--- src/rtl/roic_frame_align_ctrl.sv ---
// Frame-word alignment controller for the ROIC LVDS deserializer (bit-clock domain).
// Optional loss-of-lock monitor with automatic realignment: define ROIC_ALIGN_LOSS_MON_EN.
module roic_frame_align_ctrl #(
   parameter int                DATA_W        = 8,
   parameter logic [DATA_W-1:0] FRAME_PATTERN = 8'hF0,
   parameter int                MATCH_COUNT   = 4,
   parameter int                MAX_SLIP      = 7,
   parameter int                SLIP_WAIT     = 3,
   parameter int                LOSS_COUNT    = 2
) (
   input  logic                            clk_in_int,
   input  logic                            clk_reset,
   input  logic                            align_start,
   input  logic [DATA_W-1:0]               frame_word,
   input  logic                            frame_valid,
   output logic                            bitslip,
   output logic                            aligned,
   output logic                            align_fail,
   output logic [$clog2(MAX_SLIP+1)-1:0]   slip_count,
   output logic                            lock_lost,
   output logic                            busy
);

   localparam int SW = $clog2(MAX_SLIP+1);
   localparam int MW = $clog2(MATCH_COUNT+1);
   localparam int WW = $clog2(SLIP_WAIT+1);

   localparam logic [SW-1:0] SLIP_MAX  = SW'(MAX_SLIP);
   localparam logic [SW-1:0] SLIP_ONE  = SW'(1);
   localparam logic [MW-1:0] MATCH_MAX = MW'(MATCH_COUNT);
   localparam logic [MW-1:0] MATCH_ONE = MW'(1);
   localparam logic [WW-1:0] WAIT_LD   = WW'(SLIP_WAIT);
   localparam logic [WW-1:0] WAIT_ONE  = WW'(1);

   if (MATCH_COUNT < 1 || SLIP_WAIT < 1 || LOSS_COUNT < 1) begin : g_param_chk
      $error("roic_frame_align_ctrl: MATCH_COUNT, SLIP_WAIT and LOSS_COUNT must be >= 1");
   end

   typedef enum logic [2:0] {
      S_IDLE, S_SETTLE, S_CHECK, S_SLIP, S_LOCKED, S_FAIL
   } state_t;

   state_t          state_q, state_d;
   logic [SW-1:0]   slip_q, slip_d;
   logic [MW-1:0]   match_q, match_d, match_inc;
   logic [WW-1:0]   wait_q, wait_d;
   logic            bitslip_q, aligned_q, fail_q, busy_q;
   logic            is_match;

`ifdef ROIC_ALIGN_LOSS_MON_EN
   localparam int LW = $clog2(LOSS_COUNT+1);
   localparam logic [LW-1:0] LOSS_MAX = LW'(LOSS_COUNT);
   localparam logic [LW-1:0] LOSS_ONE = LW'(1);
   logic [LW-1:0]   loss_q, loss_d;
   logic            lost_q, lost_d;
`endif

   assign is_match = (frame_word == FRAME_PATTERN);

   always_comb begin
      state_d   = state_q;
      slip_d    = slip_q;
      match_d   = match_q;
      wait_d    = wait_q;
      match_inc = match_q + MATCH_ONE;
`ifdef ROIC_ALIGN_LOSS_MON_EN
      loss_d    = loss_q;
      lost_d    = lost_q;
`endif
      if (align_start) begin
         state_d = S_SETTLE;
         slip_d  = '0;
         match_d = '0;
         wait_d  = WAIT_LD;
`ifdef ROIC_ALIGN_LOSS_MON_EN
         loss_d  = '0;
         lost_d  = 1'b0;
`endif
      end else begin
         case (state_q)
            // wait_q==1 is the last ignored cycle, so SETTLE lasts exactly SLIP_WAIT cycles
            S_SETTLE: begin
               if (wait_q <= WAIT_ONE) begin
                  wait_d  = '0;
                  match_d = '0;
                  state_d = S_CHECK;
               end else begin
                  wait_d  = wait_q - WAIT_ONE;
               end
            end
            S_CHECK: begin
               if (frame_valid) begin
                  if (is_match) begin
                     match_d = match_inc;
                     if (match_inc == MATCH_MAX) state_d = S_LOCKED;
                  end else if (slip_q < SLIP_MAX) begin
                     match_d = '0;
                     slip_d  = slip_q + SLIP_ONE;
                     state_d = S_SLIP;
                  end else begin
                     state_d = S_FAIL;
                  end
               end
            end
            S_SLIP: begin
               wait_d  = WAIT_LD;
               state_d = S_SETTLE;
            end
`ifdef ROIC_ALIGN_LOSS_MON_EN
            S_LOCKED: begin
               if (frame_valid) begin
                  if (is_match) begin
                     loss_d = '0;
                  end else if (loss_q + LOSS_ONE >= LOSS_MAX) begin
                     lost_d  = 1'b1;
                     slip_d  = '0;
                     match_d = '0;
                     loss_d  = '0;
                     wait_d  = WAIT_LD;
                     state_d = S_SETTLE;
                  end else begin
                     loss_d = loss_q + LOSS_ONE;
                  end
               end
            end
`endif
            default: ;
         endcase
      end
   end

   // Outputs are registered copies of the next state so they line up with it cycle-for-cycle.
   always_ff @(posedge clk_in_int or posedge clk_reset) begin
      if (clk_reset) begin
         state_q   <= S_IDLE;
         slip_q    <= '0;
         match_q   <= '0;
         wait_q    <= '0;
         bitslip_q <= 1'b0;
         aligned_q <= 1'b0;
         fail_q    <= 1'b0;
         busy_q    <= 1'b0;
`ifdef ROIC_ALIGN_LOSS_MON_EN
         loss_q    <= '0;
         lost_q    <= 1'b0;
`endif
      end else begin
         state_q   <= state_d;
         slip_q    <= slip_d;
         match_q   <= match_d;
         wait_q    <= wait_d;
         bitslip_q <= (state_d == S_SLIP);
         aligned_q <= (state_d == S_LOCKED);
         fail_q    <= (state_d == S_FAIL);
         busy_q    <= (state_d == S_SETTLE) || (state_d == S_CHECK) || (state_d == S_SLIP);
`ifdef ROIC_ALIGN_LOSS_MON_EN
         loss_q    <= loss_d;
         lost_q    <= lost_d;
`endif
      end
   end

   assign bitslip    = bitslip_q;
   assign aligned    = aligned_q;
   assign align_fail = fail_q;
   assign slip_count = slip_q;
   assign busy       = busy_q;
`ifdef ROIC_ALIGN_LOSS_MON_EN
   assign lock_lost  = lost_q;
`else
   assign lock_lost  = 1'b0;
`endif

endmodule

--- config.mk ---
export PLATFORM = asap7
export DESIGN_NAME = roic_frame_align_ctrl
export DESIGN_NICKNAME = d
export VERILOG_FILES = /design/src/rtl/roic_frame_align_ctrl.sv
export SDC_FILE = /design/constraint.sdc
export NUM_CORES = 1
export LEC_CHECK = 0
export BUFFER_PORTS_ARGS = -buffer_cell BUFx2_ASAP7_75t_R
export CORE_ASPECT_RATIO = 0.9
export CORE_MARGIN = 2
export CORE_UTILIZATION = 58
export CORNER = TC
export CTS_CLUSTER_DIAMETER = 10
export CTS_CLUSTER_SIZE = 12
export DETAILED_ROUTE_END_ITERATION = 16
export GPL_TIMING_DRIVEN = 0
export PLACE_DENSITY = 0.94
export SLEW_MARGIN = 0
export SYNTH_ARGS = -nofsm -noshare
export SYNTH_HDL_FRONTEND = slang
export SYNTH_SLANG_ARGS = --single-unit
export TNS_END_PERCENT = 1
--- constraint.sdc ---
# times in ps, capacitances in fF
create_clock -name clk_in_int -period 430 [get_ports clk_in_int]
set_clock_uncertainty 5 [all_clocks]
set_input_delay 86 -clock clk_in_int [delete_from_list [all_inputs] [get_ports clk_in_int]]
set_output_delay 86 -clock clk_in_int [all_outputs]
set_load 5 [all_outputs]
; Yosys cells after proc, flatten, opt, wreduce, memory -nomap -nowiden
; Index checks and enable logic that the tools add are counted.
[totals]
input_bits = 12
reg_bits = 15
out_inout_bits = 8
[op_classes]
n_eq_ne = 14
n_reduce_logical = 9
addsub = 3
n_mux = 21
n_lt_le_gt_ge = 2
[ops]
columns = op, count
row1 = $mux 3, 16
row2 = $eq 3x2->1 const B, 4
row3 = $eq 3x3->1 const B, 3
row4 = $pmux 3 s3, 1
row5 = $eq 8x8->1 const B, 1
row6 = $reduce_and 4->1, 2
row7 = $add 3x1->3 const B, 2
row8 = $eq 3x1->1 const B, 2
row9 = $ne 3x3->1 const B, 2
row10 = $pmux 3 s2, 1
row11 = $reduce_bool 2->1, 3
row12 = $reduce_bool 3->1, 2
row13 = $mux 2, 2
row14 = $ne 4x4->1 const B, 1
row15 = $pmux 2 s2, 1
row16 = $lt 3x3->1 const B, 1
row17 = $le 2x1->1 const B, 1
row18 = $logic_or 1x1->1, 2
row19 = $ne 2x2->1 const B, 1
row20 = $sub 2x1->2 const B, 1

; Logic depth before layout (Yosys ltp)
; Gate-level depths: netlist (run 1).
[depth]
ltp_word = 10
ltp_mapped = 7
ltp_nobuf = 6

; Worst setup path before layout (run 1)
; No wires, ideal clock.
[synth_timing]
path_type = input to register
start = in frame_word[2]
end = reg match_q[1]
path_buffers = 0
path_stages = 5
setup_ps = 18.8
slack_ps = 154.2
t_arrival_ps = 252.0
required_ps = 406.2
path_cell_list = OR2x2 > OR5x1 > OA211x2 > NOR2x1 > AO22x2
[synth_via]
elab_chain_len = 5
elab_cells_between_ends = 7
[synth_lines]
columns = element, line
row1 = from (decl), 14  ; input logic [DATA_W-1:0] frame_word,
row2 = $eq 8x8->1 *, 58  ; assign is_match = (frame_word == FRAME_PATTERN);
row3 = $mux 3, 93  ; if (is_match) begin
row4 = $mux 3, 92  ; if (frame_valid) begin
row5 = $pmux 3 s2, 80  ; case (state_q)
row6 = $mux 3, 70  ; if (align_start) begin
row7 = to (signal assigned), 150  ; match_q <= match_d;
row8 = to (decl), 45  ; logic [MW-1:0] match_q, match_d, match_inc;
; Mark *: on every way between the ends. The rest lies on a longest branch, timed or not. The select of a mux whose other input is x is not followed.
; A chain may end at the register's enable or synchronous reset.

; Worst setup path after layout (run 1)
[layout_timing]
start = reg state_q[2]
end = reg match_q[1]
[layout_via]
elab_chain_len = 3
elab_cells_between_ends = 9
[layout_lines]
columns = element, line
row1 = from (decl), 43  ; state_t state_q, state_d;
row2 = from (signal assigned), 148  ; state_q <= state_d;
row3 = $eq 3x2->1 / $eq 3x1->1 (equally long branches), 80
row4 = $ne 4x4->1 (no line) (tied with other cells), --
row5 = $reduce_and 4->1 (no line) / $mux 3 (equally long branches), --
; Parallel ways exist; a longest one is shown, timed or not.

==> flow_summary.ini, run 1 <==
[synthesis]
synthFlopType = DFFASRHQNx1
synth_area_leaders = DFFASRHQNx1 43%, INVx1 6.3%, AND3x1 5.3%
avgSynthCellArea_um2 = 0.1317
ys_ff_latch = 15
synthesis.instances = 100
synth.most_common_cell = INVx1
ys_seq_area_share_pct = 43.19
synth-compound-area-share_pct = 17.94
synth-xor-area-share_pct = 0
syn-cell-area_um2 = 13.17
synth_comb_area_leader = simple AND/OR/NAND/NOR gates
synth_top_cell_by_area = DFFASRHQNx1
ys_warn_count = 1
synth_top_area_share_pct = 43.19
synthSimpleGateAreaFrac_pct = 29.13
ys_types = 27
synthTopCellsByCount = 19 x INVx1, 15 x DFFASRHQNx1, 8 x AND3x1
async_reset_ff_share_pct = 100.0
synthAdderAreaFrac_pct = 0

[finish]
drive_gt1_share_pct = 31.85
syn2layout_area_growth_pct = 23.36
seqCellArea_um2 = 5.686
nets = 148
diodes = 0
fill_cells = 116
multi_input_area_um2 = 6.197

[global_route]
grtUsageTotal_pct = 3.983
grt_pass1_wl_um = 383
grt_max_degree = 16
grt-ovfl-total = 0
grt_pass1_vias = 920

[placed_design]
hpwlAfterDp_um = 198.8
place_congestion = 0.5067
dpl_worst_slack_ps = 124.0
io_buffers = 17

[setup_path]
startpoint = state_q[2]
max_stage_delay_ps = 85
cpMaxStageDelayCell = DFFASRHQNx1
cp.required_ps = 451
cp_data_arrival_time_ps = 298
cp_max_fo = 7
critPathBufInv = 1
critPathLaunchType = flop
crit_chain = INVx1, OR5x1, OA211x2, NOR2x1, AO22x2
r2r-start = state_q[2]
end_kind = flop
worst-setup-path-type = flop to flop
crit_family = flip-flops

[timing]
tns_ps = 0
finalHoldViolations = 0
rsz0062_at_grt = false
fmax_mhz = 3602
worst_slack_ps = 152.4
worstMarginPinSlew_ps = 123.8
post-route-period-util_pct = 64.56
max_slew_margin_pct = 61.32
drv_slew = 0
period_minus_slack_ps = 277.6
setup_violations = 0

[floorplanning]
die_x_um = 9.022
core_area_um2 = 21.46
dieHeight_um = 8.520
rows = 16
die-area_um2 = 76.87
io-pin-count = 20
initial_utilization_pct = 61.35

[clock_tree]
insertion_delay_ps = 42
cts-root-buf = BUFx2
path_clk_slew_ps = 26
cts_resized = 0
htree_levels = 1
tritoncts = built
cts_buffers = 3
clock-sinks = 15
cts_setup_buffers = 0
hold_buffers = 0
cts.path.max_buffers = 2

[power]
ir_drop_mv = 2.023
powerDensity_nw_per_um2 = 5247
power_leakage_uw = 0.01124

[routing]
avgRoutedWirePerCell_um = 1.401
drt_iter0_drc = 35
num_vias = 960
viasPerCell = 5.749
drcViolationCount = 0
routed_wl_um = 234
ant_nets = 0
firstDrtPassIters = 3

[run_status]
status = complete, no violations

[flow_run]
maxCapViolCount = 0

[min_path]
min_from = align_start
hp-class = input port to flop
-- worst paths after layout --
| kind | to | slack [ps] | depth (start not counted) |
|---|---|---|---|
| max in group asynchronous | match_q[0] | 330 | 2 |
| min in group asynchronous | align_fail | 63 | 2 |
| setup reg to reg | match_q[1] | 152 | 5 |
| hold / removal | slip_count[2] | 51 | 2 |
| hold reg to reg | slip_count[2] | 62 | 1 |
| setup / recovery | match_q[1] | 152 | 5 |
-- cell families (layout without fill, tap and decap cells) --
kind of cell,Yosys count,in the layout
compound gates,19,19
buf+inv,23,44
flops,15,15
other cells,2,16
simple gates,41,41
-- cell usage in the layout (no fill, tap or decap), types with 2 or more instances in the layout --
cell type | netlist | routed
TIEHIx1 | 1 | 15
AND2x2 | 6 | 6
AO21x1 | 6 | 6
AND5x1 | 3 | 3
OA21x2 | 2 | 2
NAND2x1 | 7 | 7
OR2x2 | 2 | 2
AO22x2 | 2 | 2
OA211x2 | 3 | 3
NOR2x1 | 6 | 6
INVx1 | 19 | 19
OR3x1 | 4 | 4
BUFx2 | 1 | 22
DFFASRHQNx1 | 15 | 15
OA31x2 | 2 | 2
OR5x1 | 2 | 2
AND3x1 | 8 | 8
AOI21x1 | 2 | 2
-- metal layers --
layer | up-vias | global-route usage [%] | wire length [um]
M7 | - | 0 | 0
M2 | 512 | 7.593 | 82
M6 | 0 | 0 | 0
M4 | 6 | 2.755 | 38
M3 | 54 | 7.378 | 104
M5 | 0 | 1.960 | 9
M1 | 388 | - | -
-- worst reg2reg max path, delay by kind of cell (launching register included) --
kind	cells	stage delay (ps)
AND/OR/NAND/NOR	2	68
AO/OA/AOI/OAI	2	67
buffers and inverters	1	36
flip-flops	1	85
-- per-stage QoR --
step	instance area (um^2)	hold slack, ps	util (%)	instances	total power [uW]
detailed placement	15.95	62.62	74.32	163	64.11
global placement	15.95	62.12	74.32	163	63.48
finish	16.24	51.09	75.68	167	85.23
global route	16.24	48.87	75.68	167	88.29
CTS	16.24	50.06	75.68	167	85.32
floorplan	13.78	58.59	-	114	59.13
-- where the power goes --
part           switching [uW]  internal, uW
Clock                    12.3          9.46
Combinational            15.1          14.0
Sequential               2.84          31.4
-- sequential cells by signal (all words and copies together), names as in the netlist --
register / count
busy: 1
aligned: 1
wait_q: 2
state_q: 3
match_q: 3
align_fail: 1
slip_count: 3
bitslip: 1
-- cell type report --
cell class	count	area share, %
plain buffers	3	1.885
clock buffers	4	1.795
inverters	20	5.476
multi-input cells	60	38.15
flip-flops and latches	15	35.01
well taps	32	5.745
tie cells	16	4.309
repair buffers	17	7.630
Power figures use the tool's default switching activity.
==> run 2: changes to the inputs <==
Settings changed: CORE_UTILIZATION 58 to 54, PLACE_DENSITY 0.94 to 0.89.
Clock period 430 ps to 275 ps, I/O delays scaled along.
==> run 2 against run 1 <==
Compared with the run above:
- first-iteration DRC count fell by 8.6%
- via count rose by 3.6%
- sequential share of layout area fell by 0.74 points
- critical endpoint unchanged
- largest cell class unchanged
==> flow_summary.ini, run 2 (synthesis results as in run 1) <==
[clock_tree]
path_clk_slew_ps = 26
tritoncts = built
cts_resized = 0
cts_setup_buffers = 0
clock-sinks = 15
insertion_delay_ps = 42
hold_buffers = 0
htree_levels = 1
cts_buffers = 3
cts-root-buf = BUFx2
cts.path.max_buffers = 2

[finish]
syn2layout_area_growth_pct = 26.02
fill_cells = 124
nets = 152
mostFrequentLayoutCell = BUFx2
drive_gt1_share_pct = 33.81
multi_input_area_um2 = 6.197
diodes = 0
seqCellArea_um2 = 5.686
final_cell_mix = 22 x BUFx2, 19 x INVx1, 15 x DFFASRHQNx1, 15 x TIEHIx1, 8 x AND3x1
final_area_um2 = 16.59

[min_path]
hp-class = input port to flop

[setup_path]
r2r_slack_ps = 13
worst-setup-path-type = flop to flop
cp_max_fo = 4
cp.required_ps = 299
critPathLaunchType = flop
crit_chain = NOR3x1, OR5x1, OA211x2, NOR2x1, AO22x2
end_kind = flop
max_stage_delay_ps = 76
crit_family = simple AND/OR/NAND/NOR gates
cpMaxStageDelayCell = DFFASRHQNx1
critPathBufInv = 0
cp_data_arrival_time_ps = 286

[power]
ir_drop_mv = 4.037
powerDensity_nw_per_um2 = 8059
power_uw = 133.7
power_leakage_uw = 0.01207

[timing]
worst_hold_slack_ps = 17.69
max_slew_margin_pct = 61.34
drv_slew = 0
setup_violations = 0
finalHoldViolations = 0
post-route-period-util_pct = 95.25
fmax_mhz = 3818
worstMarginPinSlew_ps = 123.7
rsz0062_at_grt = false
period_minus_slack_ps = 261.9
tns_ps = 0

[global_route]
grt_pass1_vias = 914
grt-ovfl-total = 0
grt_max_degree = 16
grt_pass1_wl_um = 397
grtUsageTotal_pct = 3.779

[run_status]
status = complete, no violations

[routing]
avgRoutedWirePerCell_um = 1.439
viasPerCell = 5.819
firstDrtPassIters = 2
num_vias = 995
ant_nets = 0
drcViolationCount = 0
routed_wl_um = 246
drt_iter0_drc = 32

[placed_design]
io_buffers = 17
hpwlAfterDp_um = 208.7
place_congestion = 0.4956
placed_cell_area_um2 = 15.95

[flow_run]
maxCapViolCount = 0

[floorplanning]
io-pin-count = 20
dieHeight_um = 8.684
rows = 16
die-area_um2 = 79.93
initial_utilization_pct = 59.41
core_area_um2 = 22.16
die_x_um = 9.204
## run 2: area by class of cell
cell class	instances	area share, %
repair buffers	21	9.578
multi-input cells	60	37.35
tie cells	16	4.218
flip-flops and latches	15	34.27
inverters	20	5.360
clock buffers	4	1.757
plain buffers	3	1.845
well taps	32	5.624
## run 2: metrics by stage
stage,std cells,setup WS [ps],utilization [%]
6_report,171,13.07,74.87
2_1_floorplan,114,21.49,-
5_1_grt,171,6.260,74.87
3_3_place_gp,163,1.350,71.97
3_5_place_dp,163,-0.1445,71.97
4_1_cts,167,2.668,73.29
## run 2: report_power, final
group / switching (uW) / internal, uW
logic: 23.6 / 22.1
clock network: 19.6 / 14.8
registers: 4.43 / 49.2
total: 47.7 / 86.1
## run 2: final timing paths
check | from | to | cells past startpoint
min in group asynchronous | clk_reset | wait_q[1] | 2
hold reg to reg | slip_count[2] | slip_count[2] | 1
max in group asynchronous | clk_reset | match_q[2] | 2
setup / recovery | slip_count[1] | match_q[1] | 5
hold / removal | align_start | slip_count[2] | 2
setup reg to reg | slip_count[1] | match_q[1] | 5
## run 2: routing by layer
metal / vias to the layer above / routed length [um] / track usage (%)
M7: - / 0 / 0
M5: 0 / 6 / 1.169
M3: 78 / 110 / 6.889
M1: 396 / - / -
M6: 0 / 0 / 0
M4: 12 / 42 / 3.029
M2: 509 / 86 / 7.541
